### config.mk
export PLATFORM = asap7
export DESIGN_NAME = lsu_mem_ctrl
export DESIGN_NICKNAME = d
export VERILOG_FILES = /design/src/rtl/lsu_mem_ctrl.sv
export SDC_FILE = /design/constraint.sdc
export NUM_CORES = 1
export LEC_CHECK = 0
export BUFFER_PORTS_ARGS = -buffer_cell BUFx2_ASAP7_75t_R
export CAP_MARGIN = 10
export CORE_MARGIN = 1
export CORE_UTILIZATION = 30
export CORNER = TC
export CTS_BUF_LIST = BUFx8_ASAP7_75t_R BUFx16f_ASAP7_75t_R
export CTS_CLUSTER_SIZE = 28
export DETAILED_ROUTE_END_ITERATION = 8
export GPL_ROUTABILITY_DRIVEN = 0
export GPL_TIMING_DRIVEN = 0
export SYNTH_ARGS = -nofsm -noshare
export SYNTH_HDL_FRONTEND = slang
export SYNTH_SLANG_ARGS = --single-unit
### constraint.sdc
# times in ps, capacitances in fF
create_clock -name clk -period 1154 [get_ports clk]
set_input_delay 57.7 -clock clk [delete_from_list [all_inputs] [get_ports clk]]
set_output_delay 57.7 -clock clk [all_outputs]
set_load 2 [all_outputs]
### src/rtl/lsu_mem_ctrl.sv
// Load/store controller in front of the doubleword-wide data RAM: sized loads with extension,
// read-modify-write for narrow stores, misalignment errors. Optional counters: LSU_STATS_EN.
module lsu_mem_ctrl #(
  parameter int RD_LATENCY = 1,
  parameter int ADDR_W     = 64
) (
  input  logic              clk,
  input  logic              reset,
  input  logic              req_valid,
  output logic              req_ready,
  input  logic              req_we,
  input  logic [1:0]        req_size,
  input  logic              req_unsigned,
  input  logic [ADDR_W-1:0] req_addr,
  input  logic [63:0]       req_wdata,
  output logic              resp_valid,
  input  logic              resp_ready,
  output logic [63:0]       resp_rdata,
  output logic              resp_err,
  output logic              mem_we,
  output logic [ADDR_W-1:0] mem_addr,
  output logic [63:0]       mem_wdata,
  input  logic [63:0]       mem_rdata
`ifdef LSU_STATS_EN
  ,
  output logic [31:0]       stat_loads,
  output logic [31:0]       stat_stores,
  output logic [31:0]       stat_misaligned
`endif
);

  typedef enum logic [1:0] {IDLE, READ, WRITE, RESP} state_t;

  state_t      state, state_next;
  logic [2:0]  offs;
  logic [1:0]  size_q;
  logic        we_q;
  logic        uns_q;
  logic [63:0] wdata_q;
  logic [2:0]  cnt;
  logic [63:0] wr_data;

  logic        accept;
  logic        misaligned;
  logic [2:0]  align_mask;
  logic [5:0]  shift;
  logic [63:0] size_mask;
  logic [63:0] lane;
  logic [63:0] loaded;
  logic [63:0] merged;

  assign req_ready  = (state == IDLE) && !reset;
  assign accept     = req_valid && req_ready;
  assign resp_valid = (state == RESP);
  assign mem_we     = (state == WRITE);
  assign mem_wdata  = mem_we ? wr_data : 64'd0;

  always_comb begin
    case (req_size)
      2'b00:   align_mask = 3'b000;
      2'b01:   align_mask = 3'b001;
      2'b10:   align_mask = 3'b011;
      default: align_mask = 3'b111;
    endcase
  end
  assign misaligned = |(req_addr[2:0] & align_mask);

  // Lane extraction and byte-lane merge on the doubleword currently on mem_rdata.
  assign shift = {offs, 3'b000};
  assign lane  = mem_rdata >> shift;

  always_comb begin
    case (size_q)
      2'b00: begin
        size_mask = 64'h0000_0000_0000_00FF;
        loaded    = {{56{lane[7] & ~uns_q}}, lane[7:0]};
      end
      2'b01: begin
        size_mask = 64'h0000_0000_0000_FFFF;
        loaded    = {{48{lane[15] & ~uns_q}}, lane[15:0]};
      end
      2'b10: begin
        size_mask = 64'h0000_0000_FFFF_FFFF;
        loaded    = {{32{lane[31] & ~uns_q}}, lane[31:0]};
      end
      default: begin
        size_mask = 64'hFFFF_FFFF_FFFF_FFFF;
        loaded    = lane;
      end
    endcase
  end
  assign merged = (mem_rdata & ~(size_mask << shift)) | ((wdata_q & size_mask) << shift);

  always_ff @(posedge clk or posedge reset) begin
    if (reset) state <= IDLE;
    else       state <= state_next;
  end

  always_comb begin
    state_next = state;
    case (state)
      IDLE: begin
        if (accept) begin
          if (misaligned)                       state_next = RESP;
          else if (req_we && req_size == 2'b11) state_next = WRITE;
          else                                  state_next = READ;
        end
      end
      READ:    if (cnt == 3'd0) state_next = we_q ? WRITE : RESP;
      WRITE:   state_next = RESP;
      RESP:    if (resp_ready) state_next = IDLE;
      default: state_next = IDLE;
    endcase
  end

  always_ff @(posedge clk or posedge reset) begin
    if (reset) begin
      offs       <= 3'd0;
      size_q     <= 2'd0;
      we_q       <= 1'b0;
      uns_q      <= 1'b0;
      wdata_q    <= 64'd0;
      cnt        <= 3'd0;
      wr_data    <= 64'd0;
      mem_addr   <= '0;
      resp_rdata <= 64'd0;
      resp_err   <= 1'b0;
    end else begin
      case (state)
        IDLE: if (accept) begin
          offs    <= req_addr[2:0];
          size_q  <= req_size;
          we_q    <= req_we;
          uns_q   <= req_unsigned;
          wdata_q <= req_wdata;
          cnt     <= 3'(RD_LATENCY);
          if (misaligned) begin
            resp_err   <= 1'b1;
            resp_rdata <= 64'd0;
          end else begin
            mem_addr <= {req_addr[ADDR_W-1:3], 3'b000};
            wr_data  <= req_wdata;
          end
        end
        READ: begin
          if (cnt != 3'd0) begin
            cnt <= cnt - 3'd1;
          end else if (we_q) begin
            wr_data <= merged;
          end else begin
            resp_rdata <= loaded;
            resp_err   <= 1'b0;
          end
        end
        WRITE: begin
          resp_rdata <= 64'd0;
          resp_err   <= 1'b0;
        end
        default: ;
      endcase
    end
  end

`ifdef LSU_STATS_EN
  always_ff @(posedge clk or posedge reset) begin
    if (reset) begin
      stat_loads      <= 32'd0;
      stat_stores     <= 32'd0;
      stat_misaligned <= 32'd0;
    end else if (accept) begin
      if (misaligned) begin
        if (stat_misaligned != 32'hFFFF_FFFF) stat_misaligned <= stat_misaligned + 32'd1;
      end else if (req_we) begin
        if (stat_stores != 32'hFFFF_FFFF) stat_stores <= stat_stores + 32'd1;
      end else begin
        if (stat_loads != 32'hFFFF_FFFF) stat_loads <= stat_loads + 32'd1;
      end
    end
  end
`endif

endmodule

==> run metrics, run 1 <==
most frequent cells after synthesis DFFASRHQNx1 (266), INVx1 (238), AO21x1 (201); status complete, no violations; setup TNS 0 ps; Iter 0 DRT Violations 646; I/O pin total 396; clock power share 0.108; Synth Flop Type DFFASRHQNx1; area leader, netlist DFFASRHQNx1; Hold Path Depth 4; CP dominant cell by count BUFx2; n_diodes 0; reg2reg path depth 7; NumNets Final 3021; critical path class reg -> out; # Max-Cap Violations 0; Inserted Clock Buffers 18; combinational share of power 0.635; Post-DRT Antenna Nets 0; Setup violations, final 0; Worst path max stage delay 80 ps; htree depth 1; post-DP HPWL 8.26 mm; Slew Viols, Final 0; clock slew at reported path FFs 16 ps; Int Pwr 1.08 mW; Max Fclk 2.14 GHz; Worst path slowest cell DFFASRHQNx1; share of synthesized flip-flops with an asynchronous set or reset 1.00; CTS max path bufs 3; Crit Reg-Reg Endpoint resp_rdata[8]; Syn Inst Count 2064; Synth Area per Inst 0.128 um^2; CTS tree done; synth-to-layout area growth 23.5%; die height 31.7 um; PortBufs 392; Post-Syn Area 264 um^2; final hold vios 0; Power, Total 1.94 mW; GR Util All Layers 0.116; Clock Tree Root BUFx8; Required @ worst endpoint 1096 ps; largest net degree at the start of global routing 58; hold slack 4.19 ps; sequential element share of the synthesized area 0.381; top-count cell post-synth DFFASRHQNx1; post-synth top area share 0.381; worst hold start req_wdata[38]; Die Width 31.7 um; Lkg Pwr 246 nW; DRT Pass-1 Iters 5; Cell Rows 109; final instance area 326 um^2; worst skew pair latency 96 ps; detailed-route via count 24.5k; FF-to-FF Start offs[0]; first-pass GRT wire length 13.9 mm; Final period util 0.405; Seq cells post-synth 266; minimum clock period after layout 468 ps; via count of the first global-routing pass 20.7k; CP max FO 10; CP Data Arrival Time 410 ps; Rel. slew slack 0.525; share of layout cells above drive strength 1 0.412; placed inst area 315 um^2; sequential power share 0.257; area of the core 872 um^2; Die ar. 1000 um^2; Total Wirelength 10.1 mm; cells along the critical path BUFx2 -> NAND2x1 -> BUFx2 -> NOR2x1 -> BUFx2; Clock Sinks 266; Post-Route Skew 10.4 ps; Ys Warns 1; Synth area leaders DFFASRHQNx1 (38%), OA21x2 (6.9%), AO21x1 (6.7%), NAND2x1 (5.0%), BUFx2 (4.4%); total gr overflow 0; crit start category flip-flop; unrepaired setup endpoints after global routing false; Starting Density 0.303; post-cts sizing count 0; Net Sw Power 0.857 mW; Post-route DRC 0; VDD IR max 1.63 mV; HP Class in -> reg; switching share of power 0.443; Slew @ Worst Pin 152 ps; PwrDens 5940 nW/um^2; Cell variety after synth 38; Routed WL per cell 3.27 um; setup bufs post-CTS 0; flop-to-flop setup slack 762 ps; crit end category primary output; worst hold endpoint wr_data[38]; via/cell ratio 7.89
## state kept, by name (all words and copies together), names as in the netlist
| signal | flops |
|---|---|
| resp_rdata | 64 |
| wdata_q | 64 |
| wr_data | 64 |
| mem_addr | 61 |
| cnt | 3 |
| offs | 3 |
| size_q | 2 |
| state | 2 |
| resp_err | 1 |
| uns_q | 1 |
| we_q | 1 |
## logic make-up after synthesis
logic type      Yosys count  synth area share
compound gates          693             0.295
buf+inv                 425            0.0933
flops                   266             0.381
other cells               2          0.000331
simple gates            678             0.230
## critical path: cells and delay by family, from the launching register on
| family | cells | cell delay [ps] |
|---|---|---|
| flip-flops | 1 | 80 |
| buffers and inverters | 3 | 135 |
| AND/OR/NAND/NOR | 2 | 89 |
## worst max-delay path by stage
stage	startpoint	to	slack, ps
detailed placement	reset	resp_rdata[17]	770
finish	state[0]	mem_wdata[56]	686
global placement	reset	resp_rdata[33]	-272
floorplan	reset	resp_rdata[32]	19
global route	state[0]	mem_wdata[56]	668
CTS	state[0]	mem_wdata[56]	685
## stage by stage
step                instances   util  setup slack [ps]
floorplan                2331      -              19.4
global placement         2996  0.358              -272
detailed placement       3001  0.361               770
CTS                      3104  0.374               685
global route             3104  0.374               668
finish                   3104  0.374               686
## power by group through the flow
stage | combinational (mW) | clock (mW) | sequential [mW]
after floorplan | 0.937 | 0 | 0.489
after global placement | 1.20 | 0 | 0.506
after detailed placement | 1.21 | 0 | 0.501
after CTS | 1.22 | 0.212 | 0.496
after global routing | 1.27 | 0.221 | 0.502
final | 1.23 | 0.209 | 0.497
## layout by cell type (no fill, tap or decap), types with 23 or more instances in the layout
cell | Yosys | layout
AND2x2 | 131 | 131
AND3x1 | 102 | 102
AO21x1 | 201 | 201
AO221x1 | 75 | 75
AO32x1 | 23 | 23
BUFx2 | 160 | 625
DFFASRHQNx1 | 266 | 266
INVx1 | 238 | 240
NAND2x1 | 151 | 151
NOR2x1 | 91 | 91
OA211x2 | 88 | 88
OA21x2 | 178 | 178
OAI21x1 | 27 | 27
OR2x2 | 54 | 54
OR3x1 | 82 | 82
OR4x1 | 54 | 54
TIEHIx1 | 1 | 266
## what timing repair did
item,CTS,global route
hold buffers,73,0
setup endpoints to repair,0,0
endpoints found under the hold margin,113,0
## cell type report
class | count | area [um^2]
Tap cell | 273 | 7.96
Fill cell | 4630 | 546
Clock inverter | 11 | 0.685
Sequential cell | 266 | 101
Multi-Input combinational cell | 1371 | 139
Buffer | 186 | 14.2
Clock buffer | 19 | 5.66
Inverter | 239 | 10.5
Timing Repair Buffer | 470 | 36.0
Tie cell | 269 | 11.8
## metal layers
| layer | part of all wire | vias up | routed length (um) | track usage |
|---|---|---|---|---|
| M6 | 0.00049 | 2 | 5 | 0 |
| M7 | 0.0012 | - | 12 | 0.00122 |
| M4 | 0.15 | 368 | 1490 | 0.0468 |
| M3 | 0.44 | 2179 | 4440 | 0.218 |
| M5 | 0.047 | 8 | 480 | 0.0292 |
| M2 | 0.37 | 13600 | 3720 | 0.277 |
| M1 | - | 8385 | - | - |
Note: power is estimated with default switching activity, not from simulation.
==> run 2: changes to the inputs <==
==> constraint.sdc (replaced) <==
# times in ps, capacitances in fF
create_clock -name clk -period 436 [get_ports clk]
set_input_delay 21.8 -clock clk [delete_from_list [all_inputs] [get_ports clk]]
set_output_delay 21.8 -clock clk [all_outputs]
set_load 2 [all_outputs]
==> run 2 against run 1 <==
Compared with the run above: register-to-register slack worse by 740 ps; highest routed layer is now M6; non-clock buffer count is 327 higher; first-iteration DRC count is 5.7% lower; flip-flop and latch count stayed put; setup slack worse by 670 ps.
==> run metrics, run 2 (same netlist as run 1, synthesis figures left out) <==
Clock Tree Root BUFx8 (unchanged); via count of the first global-routing pass 22.3k (was 20.7k); share of layout cells above drive strength 1 0.473 (was 0.412); CTS max path bufs 3 (unchanged); Die Width 31.7 um (unchanged); first-pass GRT wire length 14.3 mm (was 13.9 mm); Post-route DRC 0 (unchanged); post-DP HPWL 8.24 mm (was 8.26 mm); minimum clock period after layout 417 ps; Total Wirelength 10.4 mm (was 10.1 mm); cells along the critical path BUFx3 -> BUFx3 -> BUFx2 -> OA21x2 -> AO21x1 -> AND2x2 -> AOI211x1 -> OAI22x1 -> BUFx2 (was BUFx2 -> NAND2x1 -> BUFx2 -> NOR2x1 -> BUFx2); Post-Route Skew 8.01 ps (was 10.4 ps); Max Fclk 2.40 GHz; Cell Rows 109 (unchanged); crit start category flip-flop (unchanged); unrepaired setup endpoints after global routing false (unchanged); detailed-route via count 25.9k (was 24.5k); fillcell total 4616 (was 4630); # Max-Cap Violations 0 (unchanged); setup bufs post-CTS 0 (unchanged); most common cell after layout, fill and taps aside BUFx2 (unchanged); I/O pin total 396 (unchanged); Final period util 0.957; n_diodes 0 (unchanged); Required @ worst endpoint 507 ps (was 1096 ps); area of the core 872 um^2 (unchanged); final hold vios 0 (unchanged); Inserted Clock Buffers 18 (unchanged); CP max FO 10 (unchanged); Slew @ Worst Pin 167 ps (was 152 ps); Clock Sinks 266 (unchanged); Rel. slew slack 0.479 (was 0.525); CP Data Arrival Time 488 ps (was 410 ps); DRT Pass-1 Iters 5 (unchanged); die height 31.7 um (unchanged); via/cell ratio 7.54 (was 7.89); Setup violations, final 0 (unchanged); Worst path max stage delay 81 ps (was 80 ps); CTS tree done (unchanged); critical path class reg -> reg (was reg -> out); status complete, no violations (unchanged); Lkg Pwr 269 nW (was 246 nW); crit end category flip-flop (was primary output); worst skew pair latency 91 ps (was 96 ps); Slew Viols, Final 0 (unchanged); PwrDens 15200 nW/um^2 (was 5940 nW/um^2); hold slack 4.98 ps (was 4.19 ps); total gr overflow 0 (unchanged); Starting Density 0.303 (unchanged); VDD IR max 4.83 mV (was 1.63 mV); Iter 0 DRT Violations 609 (was 646); NumNets Final 3348 (was 3021); Die ar. 1000 um^2 (unchanged); clock slew at reported path FFs 17 ps (was 16 ps); largest registers resp_rdata (64), wdata_q (64), wr_data (64) (unchanged); Post-DRT Antenna Nets 0 (unchanged); most frequent cells in the layout BUFx2 (953), DFFASRHQNx1 (266), TIEHIx1 (266) (was BUFx2 (625), DFFASRHQNx1 (266), TIEHIx1 (266)); setup TNS 0 ps (unchanged); htree depth 1 (unchanged); PortBufs 392 (unchanged); largest net degree at the start of global routing 92 (was 58); Worst path slowest cell DFFASRHQNx1 (unchanged); GR Util All Layers 0.119 (was 0.116); HP Class in -> reg (unchanged); Routed WL per cell 3.02 um (was 3.27 um); synth-to-layout area growth 32.5% (was 23.5%)
==> run 2: path summary, 6_finish.rpt <==
| kind | end | slack (ps) | cells after the start | start |
|---|---|---|---|---|
| max | wr_data[39] | 19 | 9 | offs[0] |
| min | wdata_q[59] | 5 | 5 | req_wdata[59] |
| max reg2reg | wr_data[39] | 19 | 9 | offs[0] |
| min reg2reg | resp_rdata[4] | 67 | 2 | resp_rdata[4] |
| max in group asynchronous | wr_data[52] | 300 | 7 | reset |
| min in group asynchronous | state[1] | 17 | 6 | reset |
==> run 2: final cells by class <==
| cell class | instances | area, um^2 | area share |
|---|---|---|---|
| clock buffer | 23 | 6.36 | 0.0181 |
| tap | 273 | 7.96 | 0.0227 |
| sequential | 266 | 101 | 0.288 |
| clock inverter | 8 | 0.539 | 0.00154 |
| tie | 269 | 11.8 | 0.0336 |
| timing repair buffer | 797 | 59.3 | 0.169 |
| inverter | 239 | 10.6 | 0.0302 |
| buffer | 186 | 14.2 | 0.0405 |
| multi-input combinational | 1371 | 139 | 0.396 |
==> run 2: worst max-delay path: cells and delay by family (launching register included) <==
| family | cells | cell delay (ps) |
|---|---|---|
| AND/OR/NAND/NOR | 1 | 33 |
| AO/OA/AOI/OAI | 4 | 131 |
| flip-flops | 1 | 81 |
| buffers and inverters | 4 | 146 |
==> run 2: per-layer routing <==
layer	wire length (um)	up-vias	share of wire	GRT usage
M7	0	-	0	0
M3	4600	2317	0.44	0.225
M2	3680	14100	0.35	0.277
M1	-	9040	-	-
M4	1600	380	0.15	0.0519
M6	4	0	0.00039	0
M5	488	4	0.047	0.0315
==> run 2: through the flow <==
stage,util,std cells,area [um^2],power (mW),setup slack [ps]
floorplan,-,2331,276,3.77,28.1
global placement,0.358,2996,313,4.52,-63.4
detailed placement,0.360,2999,314,4.53,49.2
CTS,0.401,3431,350,5.28,6.13
global route,0.402,3432,350,5.47,22.8
finish,0.402,3432,350,5.33,18.8
==> run 2: where the power goes <==
group          internal, mW  total, mW  switching, mW
Sequential             1.11       1.32          0.211
Clock                 0.311      0.585          0.274
Combinational          1.58       3.42           1.84
==> run 2: timing repair <==
| item | CTS | global route |
|---|---|---|
| hold buffers | 401 | 1 |
| setup endpoints to repair | 0 | 10 |
| hold endpoints to repair | 264 | 1 |
==> run 3: changes to the inputs <==
--- a/config.mk
+++ b/config.mk
@@ -15,6 +15,7 @@
 export DETAILED_ROUTE_END_ITERATION = 8
 export GPL_ROUTABILITY_DRIVEN = 0
 export GPL_TIMING_DRIVEN = 0
+export RECOVER_POWER = 25
 export SYNTH_ARGS = -nofsm -noshare
 export SYNTH_HDL_FRONTEND = slang
 export SYNTH_SLANG_ARGS = --single-unit
==> run 3 against run 2 <==
Compared with the run above: the run now ends with max-slew violations unresolved; fmax increased by 0.40%; cell count unchanged; setup slack improved by 1.7 ps.
==> run metrics, run 3 (same netlist as run 1, synthesis figures left out) <==
Starting Density 0.303 (unchanged); Post-route DRC 0 (unchanged); total gr overflow 0 (unchanged); sequential power share 0.248 (about the same); final hold vios 0 (unchanged); Critical path buffers and inverters 4 (unchanged); combinational share of power 0.642 (about the same); Iter 0 DRT Violations 642 (was 609); via/cell ratio 7.55 (was 7.54); first-pass GRT wire length 14.3 mm (unchanged); largest registers resp_rdata (64), wdata_q (64), wr_data (64) (unchanged); setup TNS 0 ps (unchanged); Final Instance Count excl. Fillers 3432 (unchanged); placed insts 2999 (unchanged); Finished Core Util 0.400 (was 0.402); Clock Tree Root BUFx8 (unchanged); Post-Route Skew 8.47 ps (was 8.01 ps); most frequent cells in the layout BUFx2 (957), DFFASRHQNx1 (266), TIEHIx1 (266) (was BUFx2 (953), DFFASRHQNx1 (266), TIEHIx1 (266)); crit end category flip-flop (unchanged); crit path from offs[0] (unchanged); # Max-Cap Violations 0 (unchanged); switching share of power 0.436 (about the same); Final period util 0.953 (was 0.957); Slew @ Worst Pin 444 ps (was 167 ps); I/O pin total 396 (unchanged); unrepaired setup endpoints after global routing false (unchanged); Rel. slew slack -0.387 (was 0.479); post-DP HPWL 8.24 mm (unchanged); Required @ worst endpoint 506 ps (was 507 ps); CTS max path bufs 3 (unchanged); CTS tree done (unchanged); VDD IR max 4.78 mV (was 4.83 mV); DRT Pass-1 Iters 5 (unchanged); Die Width 31.7 um (unchanged); Routed WL per cell 3.03 um (was 3.02 um); HP Class in -> reg (unchanged); worst hold start req_wdata[60] (was req_wdata[59]); minimum clock period after layout 416 ps (was 417 ps); Net Sw Power 2.32 mW (about the same); CP Data Arrival Time 486 ps (was 488 ps); status finished, violations left (was complete, no violations); n_diodes 0 (unchanged); final instance area 349 um^2 (was 350 um^2); crit start category flip-flop (unchanged); Post-DRT Antenna Nets 0 (unchanged); htree depth 1 (unchanged); critical path class reg -> reg (unchanged); FF-to-FF Start offs[0] (unchanged); most common cell after layout, fill and taps aside BUFx2 (unchanged); worst setup margin 20.5 ps (was 18.8 ps); fillcell total 4624 (was 4616); NumNets Final 3348 (unchanged); Total Wirelength 10.4 mm (about the same); worst skew pair latency 91 ps (about the same); kind of cell adding the most delay to the critical path buffers and inverters (unchanged); GR Util All Layers 0.119 (unchanged); failing checks max-slew violations; PwrDens 15200 nW/um^2 (about the same); largest net degree at the start of global routing 92 (unchanged); PortBufs 392 (unchanged); detailed-route via count 25.9k (about the same); share of layout cells above drive strength 1 0.473 (unchanged); Die ar. 1000 um^2 (unchanged); synth-to-layout area growth 32.1% (was 32.5%); Cell Rows 109 (unchanged); Clock Sinks 266 (unchanged); Lkg Pwr 267 nW (was 269 nW); Int Pwr 3.00 mW (about the same); die height 31.7 um (unchanged); clock slew at reported path FFs 17 ps (about the same); Setup violations, final 0 (unchanged); dpl ws 49.2 ps (unchanged); area of the core 872 um^2 (unchanged); Worst path slowest cell DFFASRHQNx1 (unchanged); Inserted Clock Buffers 18 (unchanged); Worst path max stage delay 81 ps (about the same); cells along the critical path BUFx3 -> BUFx3 -> BUFx2 -> OA21x2 -> AO21x1 -> AND2x2 -> AOI211x1 -> OAI22x1 -> BUFx2 (unchanged); CP max FO 10 (unchanged); clock power share 0.110 (about the same); Slew Viols, Final 169 (was 0); via count of the first global-routing pass 22.3k (unchanged); Max Fclk 2.41 GHz (was 2.40 GHz); placed inst area 314 um^2 (unchanged)
## run 3: changes by cell type in the layout (fill, tap and decap cells not counted)
cell,change
BUFx2,+4
BUFx24,-3
BUFx8,-1
## run 3: worst reg2reg max path: stages, from the launching register on
cell and delay (ps):
DFFASRHQNx1 81, BUFx3 41, BUFx3 39, BUFx2 47, OA21x2 34, AO21x1 41
AND2x2 34, AOI211x1 35, OAI22x1 23, BUFx2 22
## run 3: final timing paths
path	end	slack (ps)	depth (start not counted)
worst max-delay path	wr_data[39]	20	9
worst min-delay path	wdata_q[60]	5	5
max in group asynchronous	wdata_q[43]	118	7
worst min register to register	resp_rdata[4]	67	2
min in group asynchronous	state[1]	39	6
worst max register to register	wr_data[39]	20	9
## run 3: power by group through the flow
stage               clock network, mW  logic, mW  registers, mW
floorplan                           0       2.48           1.29
global placement                    0       3.19           1.33
detailed placement                  0       3.20           1.33
CTS                             0.589       3.37           1.32
global route                    0.613       3.52           1.33
finish                          0.585       3.42           1.32
## run 3: area by class of cell
type	count	area [um^2]	area share
flip-flops and latches	266	101	0.289
clock inverters	8	0.539	0.00155
tie cells	269	11.8	0.0337
repair buffers	797	58.1	0.166
well taps	273	7.96	0.0228
multi-input cells	1371	139	0.398
inverters	239	10.6	0.0303
clock buffers	23	6.36	0.0182
plain buffers	186	14.2	0.0406
## run 3: stage by stage
step	power (mW)	hold WS, ps
floorplan	3.77	30.2
detailed placement	4.53	51.1
finish	5.32	5.39
global route	5.47	0.951
global placement	4.52	51.0
CTS	5.28	0.00294
## run 3: layer usage
layer  vias up  routed length [um]  global-route usage
M4         384                1620              0.0519
M2       14200                3660               0.277
M6           0                  14                   0
M3        2291                4590               0.225
M7           -                   0                   0
M1        9040                   -                   -
M5          13                 506              0.0315
## run 3: repair_timing
item	CTS	global route
hold buffers	401	1
hold endpoints to repair	264	1
endpoints found under the setup margin	0	10
setup buffers	0	0
